File: src/rtl/microwave_ctrl.sv
// -----------------------------------------------------------------------------
// microwave_ctrl
//
// Cooking-sequence controller for a three-digit BCD down-counting timer chain
// (0-999 s). Collects keypad digits into a BCD entry register, loads the
// entry into the chain, gates the chain's count enable from a 1 Hz tick,
// drives the magnetron, and handles the door interlock, pause/resume, cancel
// and the end-of-cook beep.
//
// Ports
//   clk          in   system clock, rising edge
//   clr          in   asynchronous active-high reset
//   tick         in   one-cycle 1 Hz strobe
//   key_valid    in   one-cycle keypad strobe
//   key_digit    in   [3:0] keypad digit, values > 9 ignored
//   start, stop  in   one-cycle button strobes
//   door_closed  in   level, 1 = door closed
//   timer_zero   in   all three chain digits are zero
//   tmr_in       out  [11:0] BCD load value {hundreds, tens, units}
//   tmr_load_n   out  active-low synchronous load to the chain
//   tmr_clr_n    out  active-low clear pulse to the chain
//   tmr_en       out  count enable to the units digit
//   mag_on       out  magnetron enable
//   beep         out  completion buzzer
//   state        out  [2:0] IDLE=0, SET=1, LOAD=2, COOK=3, PAUSE=4, DONE=5
// -----------------------------------------------------------------------------
module microwave_ctrl #(
   parameter logic [11:0] QUICK_START = 12'h030,
   parameter int          BEEP_TICKS  = 3
) (
   input  logic        clk,
   input  logic        clr,
   input  logic        tick,
   input  logic        key_valid,
   input  logic [3:0]  key_digit,
   input  logic        start,
   input  logic        stop,
   input  logic        door_closed,
   input  logic        timer_zero,
   output logic [11:0] tmr_in,
   output logic        tmr_load_n,
   output logic        tmr_clr_n,
   output logic        tmr_en,
   output logic        mag_on,
   output logic        beep,
   output logic [2:0]  state
);

   typedef enum logic [2:0] {
      IDLE  = 3'd0,
      SET   = 3'd1,
      LOAD  = 3'd2,
      COOK  = 3'd3,
      PAUSE = 3'd4,
      DONE  = 3'd5
   } state_t;

   localparam int CW = (BEEP_TICKS > 1) ? $clog2(BEEP_TICKS) : 1;

   state_t        st;
   logic [11:0]   entry;
   logic [CW-1:0] beep_cnt;
   logic          key_ok;

   assign key_ok = key_valid && (key_digit <= 4'd9);
   assign state  = st;

   always_ff @(posedge clk or posedge clr) begin
      if (clr) begin
         st         <= IDLE;
         entry      <= '0;
         beep_cnt   <= '0;
         tmr_in     <= '0;
         tmr_load_n <= 1'b1;
         tmr_clr_n  <= 1'b1;
         tmr_en     <= 1'b0;
         mag_on     <= 1'b0;
         beep       <= 1'b0;
      end else begin
         // NOTE: non-blocking defaults first; any branch below that drives a
         // strobe low/high overrides it, so each strobe lasts exactly one cycle.
         tmr_load_n <= 1'b1;
         tmr_clr_n  <= 1'b1;
         tmr_en     <= 1'b0;

         case (st)
            IDLE: begin
               // stop in IDLE has top priority but no effect
               if (!stop) begin
                  if (start && door_closed) begin
                     entry      <= QUICK_START;
                     tmr_in     <= QUICK_START;
                     tmr_load_n <= 1'b0;
                     st         <= LOAD;
                  end else if (key_ok) begin
                     entry <= {entry[7:0], key_digit};
                     st    <= SET;
                  end
               end
            end

            SET: begin
               if (stop) begin
                  entry <= '0;
                  st    <= IDLE;
               end else if (start && door_closed && (entry != 12'h000)) begin
                  tmr_in     <= entry;
                  tmr_load_n <= 1'b0;
                  st         <= LOAD;
               end else if (key_ok) begin
                  entry <= {entry[7:0], key_digit};
               end
            end

            // Chain captures tmr_in on this edge; cooking starts with it.
            LOAD: begin
               mag_on <= 1'b1;
               st     <= COOK;
            end

            COOK: begin
               if (stop || !door_closed) begin
                  mag_on <= 1'b0;
                  st     <= PAUSE;
               end else if (timer_zero) begin
                  // A tick in the same cycle is deliberately dropped here.
                  mag_on   <= 1'b0;
                  beep     <= 1'b1;
                  beep_cnt <= '0;
                  st       <= DONE;
               end else if (tick) begin
                  tmr_en <= 1'b1;
               end
            end

            PAUSE: begin
               if (stop) begin
                  entry     <= '0;
                  tmr_clr_n <= 1'b0;
                  st        <= IDLE;
               end else if (start && door_closed) begin
                  // Resume from the held chain value; no reload.
                  mag_on <= 1'b1;
                  st     <= COOK;
               end
            end

            DONE: begin
               if (stop || !door_closed) begin
                  beep  <= 1'b0;
                  entry <= '0;
                  st    <= IDLE;
               end else if (key_ok) begin
                  beep  <= 1'b0;
                  entry <= {8'h00, key_digit};
                  st    <= SET;
               end else if (tick && beep) begin
                  beep_cnt <= beep_cnt + 1'b1;
                  if (beep_cnt == CW'(BEEP_TICKS - 1)) beep <= 1'b0;
               end
            end

            default: begin
               mag_on <= 1'b0;
               beep   <= 1'b0;
               st     <= IDLE;
            end
         endcase
      end
   end

endmodule

File: config.mk
export PLATFORM = asap7
export DESIGN_NAME = microwave_ctrl
export DESIGN_NICKNAME = d
export VERILOG_FILES = /design/src/rtl/microwave_ctrl.sv
export SDC_FILE = /design/constraint.sdc
export NUM_CORES = 1
export LEC_CHECK = 0
export BUFFER_PORTS_ARGS = -buffer_cell BUFx2_ASAP7_75t_R
export CAP_MARGIN = 20
export CORE_AREA = 1 1 12.4 9.2
export CORNER = WC
export CTS_CLUSTER_DIAMETER = 5
export DETAILED_ROUTE_END_ITERATION = 7
export DIE_AREA = 0 0 13.4 10.2
export PLACE_DENSITY = 0.61
export SLEW_MARGIN = 20
export SYNTH_ARGS = -nofsm -noshare
export SYNTH_HDL_FRONTEND = slang
export SYNTH_SLANG_ARGS = --single-unit
File: constraint.sdc
# times in ps, capacitances in fF
create_clock -name clk -period 360 [get_ports clk]
set_input_delay 54 -clock clk [delete_from_list [all_inputs] [get_ports clk]]
set_output_delay 54 -clock clk [all_outputs]
set_load 0.5 [all_outputs]
== After elaboration in Yosys (flattened, before gate mapping) ==
Cells that the tools add are included.
Cells by class
  $add $sub $neg: 1
  magnitude comparators: 1
  equal/unequal tests: 25
  mux-type cells: 54
  bitwise operators: 2
  reduce and logical (&&, ||, !) cells: 19
Operators by type and width (count)
  2-to-1 mux 12 bit: 12
  one-hot mux 12 bit (4 select lines): 1
  2-to-1 mux 3 bit: 10
  != test 2 bit (second input constant): 12
  one-hot mux 12 bit (2 select lines): 1
  2-to-1 mux 1 bit: 20
  one-hot mux 3 bit (6 select lines): 1
  != test 3 bit (second input constant): 5
  AND reduction 5 bit: 3
  nonzero test 12 bit: 1
  2-to-1 mux 2 bit: 5
  != test 4 bit (second input constant): 2
  AND reduction 4 bit: 2
  == test 3 x 2 -> 1 bit (second input constant): 2
  == test 3 bit (second input constant): 2
  AND reduction 6 bit: 1
  <= comparator 4 bit (second input constant): 1
  logical AND 1 bit: 4
  one-hot mux 1 bit (4 select lines): 1
  one-hot mux 2 bit (2 select lines): 1
  nonzero test 2 bit: 2
  nonzero test 4 bit: 1
  OR reduction 4 bit: 1
  == test 3 x 1 -> 1 bit (second input constant): 1
  other kinds (9): 10
Storage, ports and cells
  register bits: 34
  bits of input ports: 12
  logic and storage cells: 111

== Depth between registers and ports, before layout ==
Gate-level depths: netlist of run 1.
  word-level depth: 6
  mapped depth: 8
  depth with buffers taken out: 6

== Worst setup path before layout of run 1 ==
No wires, ideal clock.
  kind: reg-to-reg
  start point: register st[2], in the netlist state[2]
  end point: register entry[0]
  setup time: 33.0 ps
  arrival: 378.5 ps
  slack: -51.5 ps
  cell stages (with the launch flop): 8
  path buffers: 2
  period minus slack after synthesis: 411.5 ps
  cells stage by stage: DFFASRHQNx1 BUFx12f INVx8 AND5x2 AOI221x1 NAND2x1 AO32x1 BUFx3
Between the ends
  longest elaborated chain between the ends: 3
  elaborated cells between the ends (all ways): 11
  classes of those cells: eq/ne (7); mux (1); reduce/logical (3)
RTL lines
  start: declaration: line 60  | state_t st;
  start signal: assignment: line 70  | st <= IDLE;
  start signal: assignment: line 94  | st <= LOAD;
  start signal: assignment: line 97  | st <= SET;
  == test 3 bit (tied with other cells): line 86  | case (st)
  != test 3 bit (no source line) (tied with other cells)
  AND reduction 5 bit (no source line)
  end signal: assignment: line 96  | entry <= {entry[7:0], key_digit};
  end signal: assignment: line 111  | entry <= {entry[7:0], key_digit};
  end signal: assignment: line 155  | entry <= {8'h00, key_digit};
  end: declaration: line 61  | logic [11:0] entry;
Parallel ways exist; a longest one is shown, timed or not.
A chain may end at the register's enable or synchronous reset.

== Final worst setup path of run 1 ==
  start point: register st[2], in the netlist state[2]
  end point: register entry[3]
The elaborated chain is that of the path after synthesis.

==> flow_summary.rst, run 1 <==
.. list-table::
   :header-rows: 1

   * - Metric
     - Value
   * - Compound-cell area share of the yosys netlist
     - 0.236
   * - Total congestion overflow
     - 0
   * - Crit share post-route
     - 1.10
   * - Final setup skew
     - 5.49 ps
   * - Final HPWL from detailed placement
     - 512 um
   * - Maximum clock insertion buffer count
     - 2
   * - Cells after synthesis
     - 227
   * - Post-route minimum period
     - 396 ps
   * - Synthesized area divided by synthesized cell count
     - ~0.14 um^2
   * - WS Path Type
     - register to register
   * - Type of the most critical hold path
     - input pin to register
   * - Post-synthesis async set-or-reset flop share
     - 1.00
   * - Share of the synthesized netlist area taken by xor and xnor gates
     - 0.0159
   * - Most frequently used cell type in the post-synthesis netlist
     - INVx1
   * - Clock H-tree levels
     - 2
   * - Final setup slack of the worst path
     - -36.4 ps
   * - Worst-case hold path end point
     - entry[1]
   * - Wire length of the first global-routing pass
     - 1.06 mm
   * - Setup repair after global routing missed its margin
     - yes
   * - Quantity of I/O buffers inserted on ports
     - 31
   * - Critical Path AT
     - 450 ps
   * - Hold_ws
     - 4.51 ps
   * - Number of design rule violations left after detail routing
     - 0
   * - TritonCTS Buffers
     - 5
   * - Total placed cells including tap cells
     - 377
   * - Cell with the biggest individual delay on the critical path
     - DFFASRHQNx1
   * - Worst vdd rail ir drop
     - around 3700 uV
   * - Vias in the first global route
     - about 2,300
   * - Filler cells
     - 491
   * - Combined buffer and inverter count along the critical path
     - 2
   * - Number of nets with antenna violations after detailed routing
     - 0
   * - Delay-heaviest family, CP
     - compound AO/OA/AOI/OAI gates
   * - Delay contributed by the slowest stage of the critical path
     - 97 ps
   * - Reg2reg setup slack
     - -36 ps
   * - Yosys top cell by area
     - DFFASRHQNx1
   * - Required time reported for the critical path endpoint
     - roughly 410 ps
   * - Worst Setup End Kind
     - register
   * - Post-synthesis instance area
     - between 30 and 40 um^2
   * - Relative slew slack
     - 0.671
   * - Top post-synthesis cells by area
     - DFFASRHQNx1, INVx1, OAI21x1, NAND2x1, OR3x1
   * - # rows
     - 30
   * - Placed cell areas
     - 38.4 um^2
   * - Achievable frequency
     - 2520 MHz
   * - Latest clock arrival within the worst-skew pair
     - 81 ps
   * - Final instance count without filler cells
     - 401
   * - Number of detailed-route iterations in the first pass
     - 3
   * - Most used flip-flop cell after synthesis
     - DFFASRHQNx1
   * - List of cells traversed by the critical path
     - BUFx6f -> XNOR2x1 -> AO21x1 -> AOI221x1 -> BUFx3 -> OA21x2 -> AO32x1
   * - Layout overhead on the synthesized area
     - 33.0%
   * - Hold Startpoint
     - key_digit[1]
   * - Final standard cell area without fillers
     - ~41 um^2
   * - Root buf cell
     - BUFx4
   * - TritonCTS clock tree
     - built
   * - Slew Viols, Final
     - 0
   * - Final Hold Viols
     - 0
   * - Wire length per cell after detailed routing
     - 1.66 um
   * - Antenna diode instance count
     - 0
   * - Violated checks
     - setup timing
   * - Final setup violation count
     - 28
   * - Top cell types by occurrence after synthesis
     - INVx1, DFFASRHQNx1, NAND2x1, OR3x1, OAI21x1
   * - Top cell type's share of synthesized area
     - 0.414
   * - Placer's final routability congestion estimate
     - 0.575
   * - Placeable core region
     - 91.9 um^2
   * - Net count of the finished layout
     - between 300 and 400
   * - Clk sink count
     - 34
   * - Die Span X
     - 13.4 um
   * - Final wirelength
     - roughly 670 um
   * - Share of layout cells above drive strength 1
     - 0.434
   * - Die Footprint
     - 137 um^2
   * - Combinational family with the most area after synthesis
     - compound AO/OA/AOI/OAI gates
   * - Cell leakage power
     - 435 nW
   * - Worst-Margin Slew
     - 105 ps
   * - DRC violation total after the first TritonRoute iteration
     - 51
   * - Total vias in the final route
     - 2,506
   * - Number of synthesis warnings
     - 1
   * - Min-Delay Path Depth
     - 2
   * - Sequential element share of the synthesized area
     - 0.414
   * - Wire length on M2
     - slightly below 300 um
   * - Detail Route M3 WL
     - 293 um
   * - Critical Path Source Type
     - register
   * - Area share of and/or/nand/nor cells after synthesis
     - 0.207
   * - RR Endpoint
     - entry[3]
   * - Chip height
     - around 10 um
   * - Register bit total from synthesis
     - 34
   * - Top-level I/O count
     - 32
   * - M4 WL post-DR
     - 56 um
   * - Initial Util
     - 0.339
   * - Total power divided by cell area
     - 12,600 nW/um^2
   * - Largest fanout of any net on the critical path
     - 6
   * - Overall routing resource usage
     - 0.0618
   * - Result of the run
     - complete, but fails checks
   * - Largest net degree at the start of global routing
     - 22
   * - Post-detailed-route via-to-cell ratio
     - roughly 6.2
   * - Cells on worst reg2reg path
     - 7
   * - Launching point of the worst reg2reg path
     - state[2]
   * - Reported max-cap violation count
     - 0
   * - Clock slew seen by the registers of the worst setup and hold paths
     - 36 ps
   * - Adder-Cell Fraction of Synth Area
     - 0
   * - Count of different cell masters after synthesis
     - 38
-- worst max path at each step --
stage | endpoint | cells after the start | from
after floorplan | entry[0] | 7 | state[2]
after global placement | entry[0] | 6 | state[2]
after detailed placement | entry[1] | 6 | state[2]
after CTS | entry[3] | 6 | state[2]
after global routing | entry[3] | 7 | state[2]
final | entry[3] | 7 | state[2]
-- cell usage in the layout, fill, tap and decap left out, types with 2 or more instances in the layout --
cell type	count
AND3x1	4
BUFx2	68
OA21x2	10
BUFx3	15
OR3x1	16
NAND2x2	4
AND5x2	3
BUFx6f	9
DFFASRHQNx1	34
AO32x1	5
OA211x2	8
NOR2x1	3
AND2x2	5
AND4x1	7
AO21x1	10
OAI21x1	13
TIEHIx1	34
NAND2x1	12
AO22x1	2
OR4x1	4
AOI21x1	6
INVx1	34
AO221x1	3
INVx2	4
OR2x2	3
BUFx4f	2
BUFx4	5
INVx3	2
-- what timing repair did --
item | CTS | global route
endpoints found under the hold margin | 14 | 1
cloned | 0 | 1
pin swaps | 3 | 19
gates resized for setup | 9 | 21
setup buffers | 2 | 9
endpoints found under the setup margin | 34 | 34
hold buffers | 3 | 1
-- power breakdown --
part	internal (W)	leakage (nW)	total [W]	switching, W
sequential	0.000127	74.6	0.000148	0.0000215
combinational	0.000169	348	0.000317	0.000147
clock	0.0000229	12.1	0.0000563	0.0000334
-- kinds of logic after synthesis --
group | count (synthesis)
buffers and inverters | 61
AOI/OAI and AO/OA | 63
xor gates and xnor gates | 3
and+or+nand+nor | 65
other | 1
DFF | 34
-- per-stage QoR --
step,power (W),setup WS [ps],setup TNS [ps],util
2_1_floorplan,0.000365,-51.5,-791,-
3_3_place_gp,0.000431,-22.0,-334,0.418
3_5_place_dp,0.000433,-27.1,-350,0.418
4_1_cts,0.000496,-29.5,-370,0.433
5_1_grt,0.000544,-44.5,-757,0.451
6_report,0.000521,-36.4,-542,0.451
-- layer usage --
| layer | vias to the layer above | global-route usage | share of wire |
|---|---|---|---|
| M1 | 962 | - | - |
| M2 | 1373 | 0.151 | 0.43 |
| M3 | 142 | 0.111 | 0.44 |
| M4 | 27 | 0.0166 | 0.084 |
| M5 | 2 | 0.0246 | 0.039 |
| M6 | 0 | 0 | 0 |
| M7 | - | 0 | 0 |
-- flip-flops by register name, summed over array words and instances (netlist names) --
signal / count
entry: 12
tmr_in: 12
state: 3
beep_cnt: 2
beep: 1
mag_on: 1
tmr_clr_n: 1
tmr_en: 1
tmr_load_n: 1
-- area by class of cell --
class                      count  area, um^2  area share
multi-input combinational    131        14.8       0.357
sequential                    34        12.9       0.311
timing repair buffer          94        7.81       0.189
inverter                      40        1.95      0.0472
tap                           60        1.75      0.0422
tie                           34        1.49      0.0359
clock buffer                   5       0.510      0.0123
clock inverter                 3       0.248     0.00598
Power figures use the tool's default switching activity.
==> run 2, diff against run 1 <==
CORE_AREA = 1 1 10.6 10.8   (was 1 1 12.4 9.2)
DIE_AREA = 0 0 11.6 11.8   (was 0 0 13.4 10.2)
==> run 2 against run 1 <==
Against the previous run:
- the flow still finishes with violations (setup timing)
- clock power grew 5.3%
- critical path type unchanged
- critical path depth increased by 1
- routed wire length down 4.7%
- largest power group unchanged
- sequential share of layout area decreased by 0.53 points
- total power fell by 0.16%
- count of clock-buffer cells in the layout grew 3
- maximum frequency is 0.58% lower
- register-to-register slack worse by 2 ps
==> flow_summary.rst, run 2 (synthesized netlist as in run 1, its figures left out) <==
.. list-table::
   :header-rows: 1

   * - Metric
     - Value
   * - Overall routing resource usage
     - 0.0585 (-0.00323)
   * - Layout overhead on the synthesized area
     - 35.3%
   * - Critical Path AT
     - 473 ps (+23 ps)
   * - Crit path top cell by count
     - BUFx6f
   * - Chip height
     - 11.8 um (+16%)
   * - Total power divided by cell area
     - 12,400 nW/um^2 (-1.9%)
   * - Cells on worst reg2reg path
     - 8 (+1)
   * - Number of nets with antenna violations after detailed routing
     - 0 (unchanged)
   * - Final Hold Viols
     - 0 (unchanged)
   * - # rows
     - 36 (+20%)
   * - Initial Util
     - 0.335 (-0.00383)
   * - Number of detailed-route iterations in the first pass
     - 4 (+1)
   * - Die Span X
     - 11.6 um (-13%)
   * - Maximum clock insertion buffer count
     - 2 (unchanged)
   * - Total congestion overflow
     - 0 (unchanged)
   * - Placeable core region
     - 92.9 um^2 (+1.1%)
   * - Final wirelength
     - 634 um (-4.7%)
   * - Latest clock arrival within the worst-skew pair
     - 78 ps (-3 ps)
   * - Worst Setup End Kind
     - register
   * - Post-layout utilization of the core
     - 0.454 (+0.00259)
   * - Setup tns final
     - -704 ps (-162 ps)
   * - WS Path Type
     - register to register
   * - Total placed cells including tap cells
     - 386 (+2.4%)
   * - Largest fanout of any net on the critical path
     - 10 (+4)
   * - Root buf cell
     - BUFx2
   * - Final HPWL from detailed placement
     - 487 um (-4.9%)
   * - Setup repair after global routing missed its margin
     - yes
   * - Vias in the first global route
     - 2,206 (-2.6%)
   * - Critical Path Source Type
     - register
   * - Achievable frequency
     - 2510 MHz (-0.58%)
   * - Clock H-tree levels
     - 2 (unchanged)
   * - Delay-heaviest family, CP
     - compound AO/OA/AOI/OAI gates
   * - Hold_ws
     - 22.2 ps (+17.7 ps)
   * - Combined buffer and inverter count along the critical path
     - 3 (+1)
   * - Antenna diode instance count
     - 0 (unchanged)
   * - Post-route minimum period
     - 399 ps (+2.31 ps)
   * - Cell with the biggest individual delay on the critical path
     - DFFASRHQNx1
   * - TritonCTS clock tree
     - built
   * - Crit share post-route
     - 1.11 (+0.00642)
   * - DRC violation total after the first TritonRoute iteration
     - 66 (+29%)
   * - Final setup violation count
     - 30 (+7.1%)
   * - Relative slew slack
     - 0.578 (-0.0931)
   * - Wire length of the first global-routing pass
     - 1.04 mm (-1.8%)
   * - Net count of the finished layout
     - 352 (unchanged)
   * - Die Footprint
     - 137 um^2 (+0.15%)
   * - Result of the run
     - complete, but fails checks
   * - Placer's final routability congestion estimate
     - 0.534 (-7.1%)
   * - Largest net degree at the start of global routing
     - 21 (-4.5%)
   * - Clk sink count
     - 34 (unchanged)
   * - Most frequent standard cell in the layout excluding fill and tap cells
     - BUFx2
   * - Cell leakage power
     - 445 nW (+2.4%)
   * - Top-level I/O count
     - 32 (unchanged)
   * - Type of the most critical hold path
     - input pin to async pin
   * - Required time reported for the critical path endpoint
     - 434 ps (+21 ps)
   * - Post-detailed-route via-to-cell ratio
     - 5.97 (-4.5%)
   * - Leading cell types in the layout, fill and taps excluded
     - BUFx2, INVx1, DFFASRHQNx1, TIEHIx1, OR3x1
   * - Reported max-cap violation count
     - 0 (unchanged)
   * - Total vias in the final route
     - 2,466 (-1.6%)
   * - Worst-Margin Slew
     - 135 ps (+29.8 ps)
   * - Quantity of I/O buffers inserted on ports
     - 31 (unchanged)
   * - Number of design rule violations left after detail routing
     - 0 (unchanged)
   * - Final instance count without filler cells
     - 413 (+3.0%)
   * - Share of layout cells above drive strength 1
     - 0.440 (+0.00587)
   * - Violated checks
     - setup timing
   * - Wire length per cell after detailed routing
     - 1.54 um (-7.4%)
   * - Final setup slack of the worst path
     - -38.7 ps (-2.31 ps)
   * - Clock slew seen by the registers of the worst setup and hold paths
     - 54 ps (+18 ps)
   * - Worst vdd rail ir drop
     - 3490 uV (-4.7%)
   * - Slew Viols, Final
     - 0 (unchanged)
   * - Cell depth of the worst setup path
     - 8 (+1)
   * - TritonCTS Buffers
     - 5 (unchanged)
   * - Delay contributed by the slowest stage of the critical path
     - 104 ps (+7 ps)
   * - Final setup skew
     - 9.12 ps (+3.63 ps)
   * - List of cells traversed by the critical path
     - BUFx6f -> XNOR2x1 -> AO21x1 -> BUFx3 -> AOI211x1 -> BUFx6f -> NAND2x1 -> OA211x2
## run 2: layer usage
| layer | part of all wire | vias to the layer above | global-route usage | routed length, um |
|---|---|---|---|---|
| M1 | - | 961 | - | - |
| M2 | 0.41 | 1373 | 0.137 | 257 |
| M3 | 0.49 | 118 | 0.118 | 312 |
| M4 | 0.085 | 14 | 0.0195 | 54 |
| M6 | 0 | 0 | 0 | 0 |
| M5 | 0.014 | 0 | 0.0110 | 9 |
| M7 | 0 | - | 0 | 0 |
## run 2: path summary, 6_finish.rpt
check	from	endpoint	slack, ps
worst max-delay path	state[2]	entry[10]	-39
worst min-delay path	clr	tmr_in[2]	22
worst max register to register	state[2]	entry[10]	-39
worst min register to register	tmr_in[0]	tmr_in[0]	80
max in group asynchronous	clr	entry[2]	215
min in group clk	key_digit[3]	entry[3]	28
## run 2: what timing repair did
action | in CTS | in global routing
resized for setup | 23 | 11
gates cloned | 1 | 0
pin swaps | 15 | 12
hold buffers | 1 | 5
setup buffers | 7 | 7
setup endpoints to repair | 33 | 31
endpoints found under the hold margin | 7 | 5
## run 2: worst register-to-register path: stages (launching register included)
cell and delay (ps):
DFFASRHQNx1 104, BUFx6f 43, XNOR2x1 34, AO21x1 41, BUFx3 33, AOI211x1 30
BUFx6f 43, NAND2x1 14, OA211x2 54
## run 2: final cells by class
class | count | area (um^2)
fillers | 473 | 50.8
well taps | 72 | 2.10
repair inverters | 1 | 0.0729
flip-flops and latches | 34 | 12.9
repair buffers | 93 | 7.90
inverters | 40 | 1.95
tie cells | 34 | 1.49
multi-input cells | 131 | 14.9
clock buffers | 8 | 0.816
## run 2: power by group
part           switching (W)  leakage (nW)  internal (W)
sequential         0.0000209          74.6      0.000127
clock              0.0000297          13.2     0.0000296
combinational       0.000145           358      0.000169
total               0.000195           445      0.000325
## run 2: stage by stage
step | setup WS, ps | power (W) | instance area, um^2
6_report | -38.7 | 0.000521 | 42.1
5_1_grt | -51.9 | 0.000541 | 42.1
4_1_cts | -40.1 | 0.000508 | 41.0
3_5_place_dp | -41.6 | 0.000428 | 38.5
3_3_place_gp | -41.0 | 0.000427 | 38.5
2_1_floorplan | -51.5 | 0.000365 | 32.7
==> run 3, diff against run 2 <==
PLACE_DENSITY = 0.59   (was 0.61)
clock period = 470 ps   (was 360 ps; I/O delays follow)
==> run 3 against run 2 <==
Against the previous run:
- the run now ends clean
- sequential cell count is the same
- setup slack gained 72 ps
- worst hold slack lost 3.8 ps
- sequential power shrank 22%
- largest cell class unchanged
==> flow_summary.rst, run 3 (synthesized netlist as in run 1, its figures left out) <==
.. list-table::
   :header-rows: 1

   * - Metric
     - Value
   * - Result of the run
     - completed
   * - Critical Path Source Type
     - register
   * - Achievable frequency
     - 2290 MHz (-8.6%)
   * - Total power divided by cell area
     - 9330 nW/um^2 (-24%)
   * - Maximum clock insertion buffer count
     - 2 (unchanged)
   * - Initial Util
     - 0.335 (unchanged)
   * - Root buf cell
     - BUFx2
   * - Count of instances resized after the clock tree is built
     - 0 (-100%)
   * - Reg2reg setup slack
     - 34 ps (+72 ps)
   * - Quantity of hold-fixing buffers added after cts
     - 0 (-1)
   * - Capturing instance or port of the critical path
     - entry[0]
   * - Chip height
     - 11.8 um (unchanged)
   * - Final setup skew
     - 8.60 ps (-0.520 ps)
   * - Worst Setup End Kind
     - register
   * - Die Span X
     - 11.6 um (unchanged)
   * - Die Footprint
     - 137 um^2 (unchanged)
   * - Start point of the critical path
     - state[2]
   * - Largest net degree at the start of global routing
     - 22 (+4.8%)
   * - Wire length on M2
     - 249 um (-3.1%)
   * - Top-level I/O count
     - 32 (unchanged)
   * - Net count of the finished layout
     - 301 (-14%)
   * - Antenna diode instance count
     - 0 (unchanged)
   * - Layout overhead on the synthesized area
     - 17.7%
   * - Largest fanout of any net on the critical path
     - 17 (+7)
   * - Final HPWL from detailed placement
     - 471 um (-3.3%)
   * - Total congestion overflow
     - 0 (unchanged)
   * - Cells on worst reg2reg path
     - 6 (-2)
   * - Filler cells
     - 492 (+4.0%)
   * - Wire length per cell after detailed routing
     - 1.65 um (+7.2%)
   * - Required time reported for the critical path endpoint
     - 517 ps (+82 ps)
   * - Clock slew seen by the registers of the worst setup and hold paths
     - 49 ps (-5 ps)
   * - Wire length of the first global-routing pass
     - 982 um (-5.7%)
   * - Final wirelength
     - 594 um (-6.3%)
   * - Post-CTS setup buffers
     - 0 (-7)
   * - Latest clock arrival within the worst-skew pair
     - 76 ps (-2 ps)
   * - Cell leakage power
     - 340 nW (-24%)
   * - Worst-Margin Slew
     - 147 ps (+12.1 ps)
   * - Number of detailed-route iterations in the first pass
     - 3 (-1)
   * - Placeable core region
     - 92.9 um^2 (unchanged)
   * - Final setup violation count
     - 0 (-100%)
   * - WS Path Type
     - register to register
   * - Launching point of the worst reg2reg path
     - state[2]
   * - Clk sink count
     - 34 (unchanged)
   * - M4 WL post-DR
     - 51 um (-5.6%)
   * - RR Endpoint
     - entry[0]
   * - Number of nets with antenna violations after detailed routing
     - 0 (unchanged)
   * - Share of layout cells above drive strength 1
     - 0.304 (-0.135)
   * - Type of the most critical hold path
     - input pin to async pin
   * - Overall routing resource usage
     - 0.0551 (-0.00342)
   * - TritonCTS clock tree
     - built
   * - Post-route minimum period
     - 436 ps (+37.7 ps)
   * - Post-detailed-route via-to-cell ratio
     - 6.15 (+3.0%)
   * - TritonCTS Buffers
     - 5 (unchanged)
   * - # rows
     - 36 (unchanged)
   * - Detail Route M3 WL
     - 282 um (-9.6%)
   * - Setup tns final
     - 0 ps (+704 ps)
   * - DRC violation total after the first TritonRoute iteration
     - 49 (-26%)
   * - Most frequent standard cell in the layout excluding fill and tap cells
     - BUFx2
   * - Leading cell types in the layout, fill and taps excluded
     - BUFx2, INVx1, DFFASRHQNx1, TIEHIx1
   * - Vias in the first global route
     - 2,041 (-7.5%)
   * - Top layer used by detailed routing
     - M5
   * - Number of design rule violations left after detail routing
     - 0 (unchanged)
   * - Worst vdd rail ir drop
     - 2590 uV (-26%)
   * - Final standard cell area without fillers
     - 36.7 um^2 (-13%)
   * - Clock H-tree levels
     - 2 (unchanged)
   * - Final Hold Viols
     - 0 (unchanged)
   * - Critical Path AT
     - 483 ps (+10 ps)
   * - Total vias in the final route
     - 2,221 (-9.9%)
   * - Setup repair after global routing missed its margin
     - no
   * - Placer's final routability congestion estimate
     - 0.542 (+1.5%)
   * - Quantity of I/O buffers inserted on ports
     - 31 (unchanged)
   * - Slew Viols, Final
     - 0 (unchanged)
   * - Reported max-cap violation count
     - 0 (unchanged)
   * - Placed cell areas
     - 35.9 um^2 (-6.9%)
   * - Relative slew slack
     - 0.540 (-0.0377)
   * - Crit share post-route
     - 0.928 (-0.179)
-- run 3: per-stage QoR --
stage | worst slack (ps) | std cells | utilization | hold WS [ps] | power (W)
finish | 33.7 | 361 | 0.395 | 18.4 | 0.000342
global route | 16.8 | 361 | 0.395 | 15.6 | 0.000359
CTS | 35.8 | 361 | 0.395 | 19.1 | 0.000345
detailed placement | 42.8 | 354 | 0.386 | 82.4 | 0.000302
global placement | 44.6 | 354 | 0.386 | 82.3 | 0.000301
floorplan | 58.5 | 260 | - | 78.8 | 0.000279
-- run 3: per-layer routing --
metal / vias up / global-route usage
M5: 0 / 0.0116
M3: 97 / 0.107
M2: 1251 / 0.131
M6: 0 / 0
M1: 860 / -
M7: - / 0
M4: 13 / 0.0198
-- run 3: final cells by class --
| cell class | count | area, um^2 | area share |
|---|---|---|---|
| tie cells | 34 | 1.49 | 0.0406 |
| well taps | 72 | 2.10 | 0.0573 |
| clock buffers | 7 | 0.773 | 0.0211 |
| inverters | 40 | 1.90 | 0.0517 |
| repair buffers | 43 | 3.22 | 0.0879 |
| multi-input cells | 131 | 14.3 | 0.390 |
| flip-flops and latches | 34 | 12.9 | 0.351 |
-- run 3: how the worst min path moves through the flow --
stage            startpoint        end  slack (ps)  cells past startpoint
2_1_floorplan          beep       beep          79                      1
3_3_place_gp      tmr_in[8]  tmr_in[8]          82                      1
4_1_cts        key_digit[3]   entry[3]          19                      2
3_5_place_dp           beep       beep          82                      1
6_report                clr  tmr_in[2]          18                      2
5_1_grt        key_digit[3]   entry[3]          16                      2
-- run 3: report_power, final --
part | internal (W) | switching (W) | leakage [nW]
logic | 0.0000890 | 0.0000928 | 252
registers | 0.0000969 | 0.0000193 | 74.6
clock network | 0.0000224 | 0.0000214 | 13.2
-- run 3: worst max-delay path, cell delays in order (launching register included) --
cell	delay, ps
DFFASRHQNx1	100
BUFx6f	49
INVx8	21
AND5x2	69
AOI221x1	57
NAND2x1	59
AO32x1	48
